[src/rtl/rf_sched_pkg.sv]
// Shared definitions for the register-file write-port scheduler.
//   NREGS   : number of registers cleared by the post-reset sweep
//   AW_DEF  : default register address width
//   DW_DEF  : default register data width
//   state_t : scheduler state (INIT = clear sweep, RUN = arbitration)
//   next_ptr: round-robin pointer advance, (g + 1) mod n
package rf_sched_pkg;

   localparam int NREGS  = 32;
   localparam int AW_DEF = 5;
   localparam int DW_DEF = 32;

   typedef enum logic [0:0] {
      INIT = 1'b0,
      RUN  = 1'b1
   } state_t;

   function automatic int next_ptr(input int g, input int n);
      return (g + 1) % n;
   endfunction

endpackage

[src/rtl/regfile_wr_sched_rr_arbiter.sv]
// Combinational round-robin arbiter.
// Ports:
//   req     in  NREQ  request vector
//   ptr     in  PW    highest-priority index for this cycle
//   en      in  1     0 forces an all-zero grant
//   gnt     out NREQ  one-hot grant
//   gnt_idx out PW    index of the granted requester (0 when none)
module rr_arbiter #(
   parameter int NREQ = 3,
   parameter int PW   = 2
) (
   input  logic [NREQ-1:0] req,
   input  logic [PW-1:0]   ptr,
   input  logic            en,
   output logic [NREQ-1:0] gnt,
   output logic [PW-1:0]   gnt_idx
);

   // Walk the requesters starting at ptr, wrapping at NREQ; first hit wins.
   always_comb begin
      logic found;
      int   idx;
      gnt     = '0;
      gnt_idx = '0;
      found   = 1'b0;
      idx     = 0;
      for (int k = 0; k < NREQ; k++) begin
         idx = (int'(ptr) + k) % NREQ;
         if (en && !found && req[idx]) begin
            found        = 1'b1;
            gnt[idx]     = 1'b1;
            gnt_idx      = PW'(idx);
         end
      end
   end

endmodule

[src/rtl/regfile_wr_sched.sv]
// Write-port scheduler for a 32-entry register file that commits on the
// falling clock edge. After reset it clears every register, then shares
// the single write port between NREQ requesters in round-robin order.
// Ports:
//   clk        in  1       rising-edge clock
//   rst        in  1       synchronous reset, active low
//   hold       in  1       stall: no grants, sweep paused
//   req_valid  in  NREQ    requester i has a write pending
//   req_addr   in  NREQ*AW requester i destination, slice [i*AW +: AW]
//   req_data   in  NREQ*DW requester i data, slice [i*DW +: DW]
//   req_ready  out NREQ    one-hot combinational grant
//   rf_we      out 1       register-file write enable (registered)
//   rf_waddr   out AW      register-file write address (registered)
//   rf_wdata   out DW      register-file write data (registered)
//   init_done  out 1       clear sweep finished (registered)
//   wr_count   out 16      committed requester writes, wrapping
module regfile_wr_sched
   import rf_sched_pkg::*;
#(
   parameter int NREQ       = 3,
   parameter int AW         = AW_DEF,
   parameter int DW         = DW_DEF,
   parameter int INIT_CLEAR = 1
) (
   input  logic              clk,
   input  logic              rst,
   input  logic              hold,
   input  logic [NREQ-1:0]   req_valid,
   input  logic [NREQ*AW-1:0] req_addr,
   input  logic [NREQ*DW-1:0] req_data,
   output logic [NREQ-1:0]   req_ready,
   output logic              rf_we,
   output logic [AW-1:0]     rf_waddr,
   output logic [DW-1:0]     rf_wdata,
   output logic              init_done,
   output logic [15:0]       wr_count
);

   localparam int PW = (NREQ > 1) ? $clog2(NREQ) : 1;

   state_t          state;
   logic [AW-1:0]   sweep_addr;
   logic [PW-1:0]   rr_ptr;
   logic [NREQ-1:0] gnt;
   logic [PW-1:0]   gnt_idx;
   logic            arb_en;
   logic            grant_any;

   logic [AW-1:0]   addr_arr [NREQ];
   logic [DW-1:0]   data_arr [NREQ];

   generate
      for (genvar gi = 0; gi < NREQ; gi++) begin : g_unpack
         assign addr_arr[gi] = req_addr[gi*AW +: AW];
         assign data_arr[gi] = req_data[gi*DW +: DW];
      end
   endgenerate

   // Reset is folded in so req_ready is low combinationally while rst=0.
   assign arb_en = rst && (state == RUN) && !hold;

   rr_arbiter #(
      .NREQ (NREQ),
      .PW   (PW)
   ) u_arb (
      .req     (req_valid),
      .ptr     (rr_ptr),
      .en      (arb_en),
      .gnt     (gnt),
      .gnt_idx (gnt_idx)
   );

   assign req_ready = gnt;
   // The arbiter only grants valid requesters, so any grant is a transfer.
   assign grant_any = |gnt;

   always_ff @(posedge clk) begin
      if (!rst) begin
         rf_we      <= 1'b0;
         rf_waddr   <= '0;
         rf_wdata   <= '0;
         wr_count   <= '0;
         rr_ptr     <= '0;
         sweep_addr <= '0;
         if (INIT_CLEAR != 0) begin
            state     <= INIT;
            init_done <= 1'b0;
         end else begin
            state     <= RUN;
            init_done <= 1'b1;
         end
      end else begin
         case (state)
            INIT: begin
               if (hold) begin
                  rf_we <= 1'b0;
               end else begin
                  rf_we      <= 1'b1;
                  rf_waddr   <= sweep_addr;
                  rf_wdata   <= '0;
                  sweep_addr <= sweep_addr + AW'(1);
                  // init_done rises together with the last sweep write.
                  if (sweep_addr == AW'(NREGS - 1)) begin
                     state     <= RUN;
                     init_done <= 1'b1;
                  end
               end
            end
            RUN: begin
               if (grant_any) begin
                  rf_waddr <= addr_arr[gnt_idx];
                  rf_wdata <= data_arr[gnt_idx];
                  // Register 0 is hard-wired: consume the request, skip the write.
                  rf_we    <= (addr_arr[gnt_idx] != '0);
                  rr_ptr   <= PW'(next_ptr(int'(gnt_idx), NREQ));
                  wr_count <= wr_count + 16'd1;
               end else begin
                  rf_we <= 1'b0;
               end
            end
            default: begin
               rf_we <= 1'b0;
               state <= RUN;
            end
         endcase
      end
   end

endmodule

[config.mk]
export PLATFORM = ihp-sg13g2
export DESIGN_NAME = regfile_wr_sched
export DESIGN_NICKNAME = d
export VERILOG_FILES = /design/src/rtl/rf_sched_pkg.sv /design/src/rtl/regfile_wr_sched_rr_arbiter.sv /design/src/rtl/regfile_wr_sched.sv
export SDC_FILE = /design/constraint.sdc
export NUM_CORES = 1
export LEC_CHECK = 0
export ABC_AREA = 1
export BUFFER_PORTS_ARGS = -buffer_cell sg13g2_buf_2
export CORE_MARGIN = 25
export CORE_UTILIZATION = 50
export DETAILED_ROUTE_END_ITERATION = 10
export GPL_ROUTABILITY_DRIVEN = 0
export MAX_ROUTING_LAYER = Metal4
export PLACE_DENSITY = 0.92
export SYNTH_ARGS = -nofsm -noshare
export SYNTH_HDL_FRONTEND = slang
export SYNTH_HIERARCHICAL = 1
export SYNTH_SLANG_ARGS = --single-unit
export TNS_END_PERCENT = 30
[constraint.sdc]
create_clock -name clk -period 3.2 [get_ports clk]
set_input_delay 0.16 -clock clk [delete_from_list [all_inputs] [get_ports clk]]
set_output_delay 0.16 -clock clk [all_outputs]
set_load 0.05 [all_outputs]
; ---- Yosys cells after proc, flatten, opt, wreduce, memory -nomap -nowiden
; Index checks and enable logic that the tools add are counted.
[classes]
add_sub_neg = 5
multipliers = 0
n_div = 4
n_lt_le_gt_ge = 7
n_eq_ne = 3
shifts = 0
muxes = 41
bitwise_logic = 5
reduce_logical = 19
[op_table]
columns = cell, count
row1 = $mux 32, 4
row2 = $ge 32x1->1 const B, 3
row3 = $lt 32x4->1 const B, 3
row4 = $mod 32x3->32 const B, 3
row5 = $bmux 32 s2, 1
row6 = $pmux 32 s2, 1
row7 = $mod 3x3->32 const B, 1
row8 = $mux 5, 4
row9 = $add 16x1->16 const B, 1
row10 = $mux 1, 16
row11 = $bmux 5 s2, 1
row12 = $logic_and 1x1->1, 10
row13 = $pmux 5 s2, 1
row14 = $mux 3, 3
row15 = $add 2x1->3 const B, 2
row16 = $bmux 1 s2, 3
row17 = $demux 1 s2, 3
row18 = $mux 2, 3
row19 = $or 3x3->3, 2
row20 = $reduce_and 2->1, 3
row21 = $add 5x1->5 const B, 1
row22 = $eq 5x5->1 const B, 1
row23 = $reduce_bool 5->1, 1
row24 = $add 2x2->3 const B, 1
row25 = other kinds (9), 12
[word_totals]
register_bits = 63
latch_bits = 0
ram_bits = 0
mem_bits_ro = 0
output_inout_bits = 58
wordCells = 92
mem_count = 0

; ---- Longest topological paths before layout
; Gate-level depths: netlist of run 1.
[logic_depth]
ltp_word = 21
ltp_mapped = 19
ltp_nobuf = 18

; ---- Hierarchy
; Netlist of run 1, hierarchy kept.
[by_module_without_submodules]
columns = module, instances, cells_per_inst, area_per_inst_um2, seq_area_each_um2
row1 = regfile_wr_sched, 1, 463, 6609.7, 3086.3
row2 = rr_arbiter, 1, 41, 373.8, 0.0

; ---- Worst setup path after synthesis of run 1
; No wires, ideal clock.
[synth_path]
kind = in2reg
from = in rst
to = reg wr_count[15]
setup_ps = 120
t_arrival_ps = 2432
path_slack_ps = 648
path_stages = 18
n_path_buf = 3
cell_sequence = buf_1 inv_1 buf_1 nor3_1 inv_1 nor3_2 nand3_1 nand3_1 nor2_1 a21oi_2 buf_8 nand3_1 nor3_2 nand4_1 nor3_2 nand3_1 nand2b_2 nor2b_2
[synth_via]
elab_chain_len = 14
word_cells_on_any_way = 18
[synth_lines]
columns = element, line_no
row1 = from (decl), regfile_wr_sched.sv:26  ; input logic rst,
row2 = $logic_and 1x1->1 * (2 in series), regfile_wr_sched.sv:60  ; assign arb_en = rst && (state == RUN) && !hold;
row3 = via arb_en, regfile_wr_sched.sv:46  ; logic arb_en;
row4 = $logic_and 1x1->1, regfile_wr_sched_rr_arbiter.sv:29  ; if (en && !found && req[idx]) begin
row5 = $mux 1, regfile_wr_sched_rr_arbiter.sv:29
row6 = $logic_not 1->1, regfile_wr_sched_rr_arbiter.sv:29
row7 = $logic_and 1x1->1 (2 in series), regfile_wr_sched_rr_arbiter.sv:29
row8 = $mux 1, regfile_wr_sched_rr_arbiter.sv:29
row9 = $logic_not 1->1, regfile_wr_sched_rr_arbiter.sv:29
row10 = $logic_and 1x1->1 (2 in series), regfile_wr_sched_rr_arbiter.sv:29
row11 = $mux 3 *, regfile_wr_sched_rr_arbiter.sv:29
row12 = via req_ready[0], regfile_wr_sched.sv:31  ; output logic [NREQ-1:0] req_ready,
row13 = $reduce_or 3->1 *, regfile_wr_sched.sv:75  ; assign grant_any = |gnt;
row14 = $reduce_and 2->1 (no line) *, n/a
row15 = to (signal assigned), regfile_wr_sched.sv:116  ; wr_count <= wr_count + 16'd1;
row16 = to (decl), regfile_wr_sched.sv:36  ; output logic [15:0] wr_count
; Mark *: on every way through the listed nets, which the timed path passes. The rest lies on a longest branch.
; A chain may end at the register's enable or synchronous reset.

; ---- Final worst setup path of run 1
[layout_path]
from = in rst
to = reg wr_count[15]
[layout_via]
elab_chain_len = 14
word_cells_on_any_way = 18
[layout_lines]
columns = element, line_no
row1 = $logic_and 1x1->1 * (2 in series), regfile_wr_sched.sv:60
row2 = via arb_en, regfile_wr_sched.sv:46
row3 = $logic_and 1x1->1, regfile_wr_sched_rr_arbiter.sv:29
row4 = $mux 1, regfile_wr_sched_rr_arbiter.sv:29
row5 = $logic_not 1->1, regfile_wr_sched_rr_arbiter.sv:29
row6 = $logic_and 1x1->1 (2 in series), regfile_wr_sched_rr_arbiter.sv:29
row7 = $mux 1, regfile_wr_sched_rr_arbiter.sv:29
row8 = $logic_not 1->1, regfile_wr_sched_rr_arbiter.sv:29
row9 = $logic_and 1x1->1 (2 in series), regfile_wr_sched_rr_arbiter.sv:29
row10 = $mux 3 *, regfile_wr_sched_rr_arbiter.sv:29
row11 = $reduce_or 3->1 *, regfile_wr_sched.sv:75
row12 = $reduce_and 2->1 (no line) *, n/a
; Marked as above.

==> results by stage, run 1 <==
Run status:
- The run finished, with violations left.
- The final reports fail on fanout limit.

Worst setup path:
- The type of the worst setup path is primary input to flop.
- The worst register-to-register path has a setup slack of 0.63 ns.
- At the worst endpoint, the required time is ~3.4 ns.
- STA classifies the critical path endpoint as a flop.
- The worst register-to-register path begins at state.
- For the worst flop-to-flop path, the logic depth is 16.
- Tracing the worst setup path back leads to its startpoint at rst.
- The worst setup path is launched from a primary input.
- The maximum net fanout on the critical path is 8.
- For the worst setup path, the data arrival time is 2.79 ns.

Logic synthesis:
- Synthesis inferred 63 register bits.
- The sequential-to-total area share from yosys stat is 0.4419.
- The most common flop cell mapped by yosys is dfrbpq_1.
- The number of unique standard cell types used by synthesis is 28.
- The average cell area after synthesis is about 14 µm².
- The number of cells produced by synthesis is 504.
- The synthesized netlist occupies a cell area of ~7000 µm².
- During synthesis, Yosys emitted a total of 4 warnings.

Detailed routing:
- The number of DRC markers after the initial detailed-route iteration is 228.
- The detailed-route vias per instance is 5.425.
- The number of remaining DRC errors is 0.
- The total Metal4 wirelength after detailed routing is 662 µm.
- The post-detailed-route wirelength per cell is ~25 µm.
- The length of routed wiring on Metal2 is slightly above 10 mm.
- For this run, the detailed router's first-pass iteration total came to 4.
- The routed layout has about 4200 vias.
- The final layout contains routed wiring with a total length of around 19 mm.
- The post-detailed-route count of antenna-violating nets is 0.
- Summed over all nets, wire length on Metal3 after detailed routing comes to around 8.2 mm.

Clock network:
- The clock sink count is 63.
- The TritonCTS clock tree is built.
- The longest clock path from root to sink contains 2 buffers.
- The clock root buffer master is buf_4.
- The clock slew seen by the registers of the worst setup and hold paths is around 0.030 ns.
- The H-tree was split into 4 levels.
- The count of instances resized after the clock tree is built is 0.
- The clock buffer count from CTS is 17.
- The insertion delay of the later-clocked pin in the worst-skew pair is between 0.3 and 0.4 ns.

Power:
- The areal power density over the cells is approximately 190 nW/µm².
- For this design the total switching power over the nets is about 270 µW.
- The share of total power dissipated in sequential elements is 0.604.
- The clock network power share is 0.330.
- The switching part of the total is 0.1506.
- The internal power of the cells totals 1511 µW.
- The share of total power in combinational logic is 0.066.
- The leakage dissipation is 0.2966 µW.
- Across the VDD grid, the largest voltage drop is between 5 and 6 mV.

Cells and area:
- The final cell area excluding filler cells is between 9000 and 10000 µm².
- Counting the fill cells in the layout gives 673.
- The repair_antennas step left the layout with diodes totalling 0.
- Relative to the synthesized area, the layout overhead comes to 35.33%.
- Measured on the finished design, the core utilization comes to 0.7087.
- The total number of nets in the final design is 885.
- In the final layout, the share of cells above drive strength 1 is 0.2673.

Die:
- The top-level port count is approximately 180.
- The design received a total of 0 well taps at floorplan.
- The die covers approximately 28000 µm².
- The initial utilization of the core area, before any placement, comes to 0.5237.
- After floorplanning, the core was divided into 30 placement rows.
- The die is about 170 µm wide.
- In this run the vertical extent of the chip is 168.2 µm.
- The core region is ~13000 µm².

Global route:
- In the global route stage, overall resource usage came out at 0.1261.
- The number of antenna violations at the first check in global routing is 0.
- The total overflow left after global routing is 0.
- The first global-routing pass estimated between 20 and 30 mm of wire.
- The number of global-route vias before repair is ~4200.
- Entering global routing, the biggest net connects 17 pins.

Timing:
- The final max-slew violation count is 0.
- The max-fanout violation count is 1.
- For the final database, setup skew stands at around 0.0076 ns.
- Adding up every negative setup slack in the final design gives 0 ns.
- The final critical path time including I/O delays and setup is roughly 2.6 ns.
- Timing would allow up to roughly 0.39 GHz.
- Dividing the final minimum period by the clock period gives 0.8074.
- Measured against its own limit, the worst slew margin works out to 0.8445.
- The slew of the pin with the lowest slew margin is 0.3899 ns.
- The count of endpoints failing setup in the final report is 0.
- The number of endpoints with negative hold slack in the final report was 0.
- Setup repair after global routing left no endpoint under its margin.

Place:
- The HPWL reported at the end of detailed placement is ~16 mm.
- The count of input and output buffers is between 150 and 200.
- After detailed placement, the total cell area comes to around 9000 µm².

Job:
- The number of violations of the max-capacitance limit is 0.

Worst hold path:
- The count of cells along the worst hold path is 3.
- The path class of the tightest hold or removal check is primary input to flop.
- The startpoint of the lowest-slack hold path is hold.
critical path, cell delays in order:
cell and delay, ns:
dlygate4sd3_1 0.34, buf_2 0.08, inv_1 0.05, nor3_1 0.21, inv_1 0.09, nor3_2 0.19, nand3_1 0.12, nand3_1 0.16
nor2_1 0.08, a21oi_2 0.09, buf_1 0.15, nand3_1 0.20, nor3_2 0.16, nand4_1 0.21, nor3_2 0.20, nand3_1 0.16
nand2b_2 0.05, nor2b_2 0.09
worst paths after layout:
check	endpoint
max reg2reg	wr_count[15]
max	wr_count[15]
min reg2reg	rf_wdata[15]
min	state
state kept, by name, summed over array words and instances (netlist names):
name        cells
sweep_addr      5
rr_ptr          2
wr_count       16
init_done       1
rf_waddr        5
state           1
rf_we           1
rf_wdata       32
layout by cell type (no fill, tap or decap), types with 2 or more instances in the layout:
cell | synthesis | routed
a21oi_1 | 40 | 40
nand3_1 | 53 | 53
nor3_2 | 4 | 4
nor2b_1 | 4 | 4
nand4_1 | 2 | 2
mux2_1 | 5 | 5
buf_2 | 0 | 174
nor2_1 | 37 | 37
dfrbpq_1 | 63 | 63
o21ai_1 | 12 | 12
nor3_1 | 23 | 23
a21o_1 | 32 | 32
tiehi | 1 | 63
inv_1 | 29 | 30
nand2b_1 | 65 | 65
a22oi_1 | 5 | 5
nand2_1 | 82 | 82
buf_8 | 2 | 16
buf_1 | 32 | 42
nand2_2 | 3 | 3
nor2b_2 | 2 | 2
layout make-up:
class	instances	area, µm²	share of cell area
clock inverters	1	5.443	0.0005759
clock buffers	17	391.9	0.04147
tie cells	63	457.2	0.04838
flip-flops and latches	63	3086	0.3265
multi-input cells	376	3442	0.3642
inverters	30	168.7	0.01785
repair buffers	217	1900	0.2010
cell usage after synthesis, drive strengths merged (2+ instances only):
cell,n,area share
buf,34,0.040
o21ai,12,0.016
nor3,27,0.039
dfrbpq,63,0.44
mux2,5,0.013
nor2b,6,0.0088
nor2,38,0.040
inv,30,0.024
nand3,53,0.069
nand4,2,0.0031
nand2,85,0.090
nand2b,66,0.087
a21o,32,0.058
a21oi,41,0.054
a22oi,5,0.0078
kinds of logic after synthesis:
logic type / synth area share
AND/OR/NAND/NOR: 0.3401
buffers and inverters: 0.06417
multiplexers: 0.01299
AO/OA/AOI/OAI: 0.1356
XOR/XNOR: 0.004157
other: 0.001039
flip-flops: 0.4419
per-stage QoR:
| stage | setup slack [ns] | hold WS, ns | cells | total power (µW) |
|---|---|---|---|---|
| 6_report | 0.6162 | 0.07548 | 767 | 1779 |
| 5_1_grt | 0.3073 | 0.04267 | 767 | 1839 |
| 3_5_place_dp | 0.6834 | 0.2973 | 748 | 1199 |
| 4_1_cts | 0.6342 | 0.05813 | 767 | 1789 |
| 3_3_place_gp | 0.8503 | 0.2942 | 748 | 1196 |
| 2_1_floorplan | 0.6480 | 0.2962 | 566 | 1139 |
power groups by stage:
stage / Clock (µW) / Combinational, µW / Sequential [µW]
after global placement: 0 / 111 / 1080
after CTS: 599 / 116 / 1070
after floorplan: 0 / 48.0 / 1090
after global routing: 636 / 129 / 1070
final: 587 / 118 / 1070
after detailed placement: 0 / 114 / 1090
what timing repair did:
item,in CTS,in global routing
hold buffers,1,0
endpoints found under the hold margin,1,0
setup buffers,0,0
layer usage:
| metal | global-route usage | vias up | part of all wire |
|---|---|---|---|
| Metal5 | - | - | 0 |
| Metal4 | 0 | 0 | 0.035 |
| Metal3 | 0.1384 | 146 | 0.43 |
| Metal2 | 0.2364 | 1845 | 0.53 |
| Metal1 | - | 2170 | - |
Note: power is estimated with default switching activity, not from simulation.
==> run 2, diff against run 1 <==
Clock period 3.2 ns to 2.6 ns, I/O delays scaled along.
==> run 2 against run 1 <==
The run still ends with fanout limit unresolved. Combinational power up 25%. Utilization increased by 0.18 points. Sequential cell count did not move. Critical path depth decreased by 4. Clock power rose by 24%. Power is 24% higher. First-iteration DRC count up 2.2%. Die area unchanged. Global-route usage grew 0.12 points. Count of clock-buffer cells in the layout is the same.
==> results by stage, run 2 (synthesized netlist as in run 1, its figures left out) <==
Cells and area:
- More flip-flops sit in one register than any other, and that register is rf_wdata.
- The fraction of final layout cells sized beyond drive strength 1 is 0.2692.
- The final layout contains 887 nets.
- The synthesis-to-layout area growth is 35.67%.
- In the final layout, the registers with the most flip-flops are rf_wdata x32, wr_count x16.
- The number of diodes is 0.
- The flip-flop count of the largest register after layout is 32.
- In the layout the commonest cells are buf_2, nand2_1, nand2b_1.
- Leaving out fill and tap cells, the most frequent cell in the layout is buf_2.

Worst hold path:
- In this run the most critical hold path is launched from hold.
- The class of the tightest hold or removal check is primary input to flop.

Worst setup path:
- STA puts the critical path data arrival time at 2.54 ns.
- The critical path launch point is rr_ptr[0].
- The maximum net fanout on the critical path is 8.
- The critical path goes through buf_1 -> xor2_1 -> nor2_1 -> or2_2 -> nand3_1 -> nand3_1 -> buf_1 -> buf_1 -> nor2_1 -> buf_1 -> buf_1 -> nand2_1 -> a21o_1 -> a21oi_1.
- The data required time of the critical path is 2.80 ns.
- The most numerous cell type found on the critical path is buf_1.
- The type of the worst setup path is flop to flop.
- For this design, the slowest cell found on the critical path is nor2_1.
- The launch point of the worst reg-to-reg path is rr_ptr[0].
- In this design, the stage delay of the slowest critical-path cell is 0.26 ns.
- The worst setup path is launched from a flop.
- The number of buffers and inverters on the critical path is 5.
- On the critical path the largest part of the delay comes from buffers and inverters.
- The worst setup path is captured at a flop.
- The setup check on the worst reg-to-reg path leaves a slack of ~0.26 ns.

Place:
- Buffers placed on the I/O ports in this run total about 170.
- The HPWL reported at the end of detailed placement is roughly 16 mm.
- The minimum setup slack after placement is around 0.26 ns.

Global route:
- The number of antenna violations at the first check in global routing was 0.
- The first global-routing pass estimated ~30 mm of wire.
- The number of global-route vias before repair is roughly 4200.
- The global-route total usage across every layer is 0.1273.
- Entering global routing, the biggest net connects 17 pins.
- Summed over all layers, the global routing overflow is 0.

Clock network:
- Clock tree synthesis found a total of 63 sinks.
- The insertion delay of the later-clocked pin in the worst-skew pair is between 0.3 and 0.4 ns.
- The clock buffer count from CTS is 17.
- After clock tree synthesis, the clock-pin slew on the worst setup and hold paths is ~0.030 ns.
- The longest clock path from root to sink contains 2 buffers.
- The clock root buffer master is buf_4.
- The number of setup buffers added after CTS is 0.
- The level count of the clock H-tree is 4.
- TritonCTS built the clock tree.

Run status:
- The checks that failed: fanout limit.
- The run finished, with violations left.

Timing:
- Setup repair after global routing left no endpoint under its margin.
- Setup violations remaining at the end of the flow were counted as 0.
- For the final routed database, the setup TNS stands at 0 ns.
- The number of endpoints with negative hold slack in the final report is 0.
- The fmax is 0.4267 GHz.
- The clock skew is between 0.005 and 0.006 ns.
- The final max-slew violation count came to 0.
- In the finished design, the share of the clock period the worst path needs comes to 0.9014.
- The max-fanout violation count is 1.
- The tightest slew margin relative to the limit is 0.8659.
- For the pin with the worst max-slew slack, the measured transition is approximately 0.34 ns.
- The worst setup slack after layout is 0.2564 ns.
- After layout, the minimum clock period comes to 2.344 ns.

Power:
- The leakage dissipation is roughly 0.30 µW.
- The worst supply voltage drop on vdd is just under 6 mV.
- For this design the ratio of total power to cell area is 232.0 nW/µm².

Job:
- Max-cap violations in this run came to 0.

Detailed routing:
- The detailed-route wire length is roughly 19 mm.
- The detailed-route vias per instance is between 5 and 6.
- The post-detailed-route wirelength per cell is ~25 µm.
- The number of remaining DRC errors is 0.
- The first-pass detailed-route iteration total is 4.
- The via count is approximately 4100.
- Once detail routing completed, the nets flagged for antenna violations numbered 0.
- Detailed routing placed a total of roughly 700 µm of wire on Metal4.
- The length of routed wiring on Metal2 is between 10 and 15 mm.
- The number of DRC markers after the initial detailed-route iteration is roughly 230.
- The routed wire length on Metal3 is approximately 8.2 mm.

Die:
- The placeable core area is 13340 µm².
- In this run the count of I/O pins placed on the die edge is roughly 180.
- The overall die area is 28290 µm².
- The initial utilization of the core area, before any placement, comes to 0.5237.
- The floorplan die width is between 150 and 200 µm.
- The number of tapcells is 0.
- The floorplan step set the die height to ~170 µm.
- The floorplan has 30 rows.
-- run 2: cell types whose count changed in the layout (fill, tap and decap cells not counted) --
cell / before / now
buf_1: 42 / 43
nor3_1: 23 / 22
buf_2: 174 / 175
nor3_2: 4 / 5
-- run 2: what timing repair did --
| item | in CTS | in global routing |
|---|---|---|
| endpoints found under the setup margin | 0 | 3 |
| gates resized for setup | 0 | 1 |
| hold buffers | 1 | 0 |
| endpoints found under the hold margin | 2 | 0 |
-- run 2: worst register-to-register path, delay by kind of cell (launching register included) --
| kind | cells | stage delay, ns |
|---|---|---|
| flops | 1 | 0.21 |
| compound gates | 2 | 0.20 |
| simple gates | 6 | 0.75 |
| buf+inv | 5 | 0.90 |
| xor+xnor | 1 | 0.15 |
-- run 2: final timing paths --
| path | to | cells past startpoint |
|---|---|---|
| min | state | 3 |
| max | rf_wdata[23] | 14 |
| max reg2reg | rf_wdata[23] | 14 |
| min reg2reg | rf_wdata[8] | 2 |
-- run 2: layout make-up --
type	count	area, µm²
Clock buffer	17	391.9
Clock inverter	1	5.443
Fill cell	648	3861
Inverter	30	168.7
Multi-Input combinational cell	376	3449
Sequential cell	63	3086
Tie cell	63	457.2
Timing Repair Buffer	219	1916
-- run 2: stage by stage --
step	area, µm²	instances	util	hold slack, ns	total power [µW]
after floorplan	7434	566	-	0.2748	1402
after global placement	9054	750	0.6789	0.2919	1473
after detailed placement	9054	750	0.6789	0.2966	1477
after CTS	9468	769	0.7099	0.02588	2207
after global routing	9475	769	0.7105	0.04450	2261
final	9475	769	0.7105	0.04593	2198
-- run 2: per-layer routing --
layer | vias to the layer above | global-route usage | share of wire
Metal2 | 1831 | 0.2429 | 0.54
Metal4 | 0 | 0 | 0.035
Metal1 | 2174 | - | -
Metal3 | 133 | 0.1365 | 0.42
Metal5 | - | - | 0
-- run 2: report_power, final --
group	internal, µW	switching [µW]
Clock	463	265
Sequential	1320	3.05
Combinational	77.1	69.8
==> run 3, diff against run 2 <==
Settings changed: CORE_UTILIZATION 50 to 40, PLACE_DENSITY 0.92 to 0.77.
==> run 3 against run 2 <==
The flow still finishes with violations (fanout limit). Clock power barely moved. Maximum frequency fell by 0.20%. Register-to-register slack improved by 0.04 ns. Critical path depth rose by 3. Critical path type is now primary input to flop.
==> results by stage, run 3 (synthesized netlist as in run 1, its figures left out) <==
Run status:
- The run finished, with violations left.
- The checks that failed: fanout limit.

Clock network:
- In this run, post-CTS repair resized a total of 0 instances.
- The clock buffer count from CTS is 17.
- The TritonCTS clock tree is built.
- The tree is rooted in a buf_4.
- The count of hold-fix buffers inserted at cts is 1.
- Clock-pin slew was measured on the worst setup and hold paths at approximately 0.03 ns.
- For the worst-skew pair, the clock arrives at the later sink with an insertion delay of around 0.33 ns.
- Counting along the longest clock path gives a buffer depth of 2.
- Once the clock tree was built, the setup fixing pass inserted 0 buffers.
- The H-tree was split into 4 levels.
- The clock sink count is 63.

Power:
- Summed over all cells, the static leakage comes to slightly above 0.5 µW.
- The worst supply voltage drop on vdd is a little under 5 mV.
- The areal power density over the cells is about 230 nW/µm².
- The total power is 2195 µW.

Worst setup path:
- The worst setup path is launched from a primary input.
- Along the worst path, the maximum fanout reaches 8.
- The worst setup path is captured at a flop.
- The number of cells on the worst reg-to-reg path is 15.
- At the worst endpoint, the required time is about 2.8 ns.
- The type of the worst setup path is primary input to flop.
- For the worst setup path, the data arrival time is 2.56 ns.

Timing:
- The accumulated negative setup slack is 0 ns.
- The number of endpoints with negative hold slack in the final report is 0.
- The fmax is approximately 0.43 GHz.
- Setup repair after global routing left no endpoint under its margin.
- Of the available clock period, the critical path in the final layout requires 0.9032.
- The clock skew is slightly above 0.004 ns.
- The slew of the pin with the lowest slew margin is ~0.27 ns.
- The final max-slew violation count came to 0.
- The tightest slew margin relative to the limit is 0.8938.
- The count of endpoints failing setup in the final report is 0.
- The worst setup slack after layout is 0.2516 ns.
- Subtracting the final worst setup slack from the clock period gives 2.348 ns.
- The max-fanout violation count is 1.

Cells and area:
- The total number of nets in the final design is between 800 and 900.
- The fill cell total of the finished layout is 1009.
- The library cells used most frequently in the layout, excluding fill and tap cells, are buf_2, nand2_1, nand2b_1.
- The number of antenna diodes in the final layout is 0.
- The register with the most flip-flops in the layout has 32 of them.
- The largest registers in the layout are rf_wdata x32, wr_count x16.
- The synthesis-to-layout area growth is 35.78%.
- The area occupied by registers is a little over 3000 µm².
- The area of combinational cells with multiple inputs is 3442 µm².
- The fraction of final layout cells sized beyond drive strength 1 is 0.2672.
- The register with the most flip-flops is rf_wdata.
- The most common cell after layout, fill and taps aside is buf_2.

Worst hold path:
- The class of the tightest hold or removal check is primary input to flop.
- Along the worst hold path, the cell count comes to 3.

Detailed routing:
- The routed design has about 19 mm of wire.
- The count of nets left with antenna violations once routing finished came out at 0.
- Using the TritonRoute via totals, the vias-per-cell ratio works out to approximately 5.3.
- Dividing the detail-routed wire length by the instance count gives 24.68 µm.
- For this block, the initial DRC count from the detailed router was around 180.
- The number of remaining DRC errors is 0.
- Across all layers, the routed design uses 4066 vias.
- The pre-antenna-repair detailed-routing pass consisted of 4 iterations.

Global route:
- Entering global routing, the biggest net connects 17 pins.
- Summed over all layers, the global routing overflow is 0.
- The number of global-route vias before repair was about 4200.
- The wire length of the first global-routing pass is about 29 mm.
- For this run, the total global-route usage over all layers was measured as 0.1070.
- The number of antenna violations at the first check in global routing is 0.

Die:
- For this design the top-level I/O count stands at about 180.
- Tap insertion was completed with 0 tapcells.
- The die is between 150 and 200 µm tall.
- The floorplan has 34 rows.
- The floorplan die width is around 180 µm.
- The placeable core area is 16900 µm².
- The initial utilization of the core area, before any placement, comes to 0.4132.
- The overall die area is between 30000 and 40000 µm².

Place:
- The minimum setup slack after placement is approximately 0.31 ns.
- Once detailed placement completed, the half-perimeter wirelength came to 16.60 mm.
- The count of input and output buffers is 174.

Job:
- The number of violations of the max-capacitance limit is 0.
[run 3: worst max-delay path, stage by stage]
cell and delay [ns]:
dlygate4sd3_1 0.35, buf_2 0.08, inv_1 0.10, nor3_1 0.23
inv_1 0.09, nor3_2 0.19, nand3_1 0.12, nand3_1 0.10
inv_1 0.06, a21oi_2 0.08, nand3_1 0.14, nor3_2 0.15
nand4_1 0.20, nor3_2 0.20, nand3_1 0.18, nand2b_2 0.05
nor2b_2 0.10
[run 3: path summary, 6_finish.rpt]
kind               start            to  slack [ns]
max                  rst  wr_count[15]        0.25
min                 hold         state        0.05
min reg2reg  rf_wdata[4]   rf_wdata[4]        0.30
max reg2reg        state  wr_count[15]        0.30
[run 3: cell type report]
cell class | instances | share of cell area
multi-input combinational | 376 | 0.3630
sequential | 63 | 0.3255
timing repair buffer | 221 | 0.2036
tie | 63 | 0.04822
clock buffer | 17 | 0.04133
inverter | 30 | 0.01780
clock inverter | 1 | 0.0005741
[run 3: layer usage]
| layer | track usage | up-vias | wire length [µm] |
|---|---|---|---|
| Metal5 | - | - | 0 |
| Metal4 | 0 | 0 | 434 |
| Metal3 | 0.1211 | 83 | 8331 |
| Metal2 | 0.1958 | 1799 | 10260 |
| Metal1 | - | 2184 | - |
[run 3: report_power, final]
part / switching (µW) / internal (µW)
Clock: 262 / 464
Combinational: 68.7 / 77.3
Sequential: 3.07 / 1320
[run 3: through the flow]
stage	utilization	cells	hold WS, ns	cell area (µm²)
after floorplan	-	566	0.2748	7434
after global placement	0.5365	752	0.2933	9068
after detailed placement	0.5365	752	0.2947	9068
after CTS	0.5610	771	0.02736	9482
after global routing	0.5610	771	0.03647	9482
final	0.5610	771	0.04543	9482
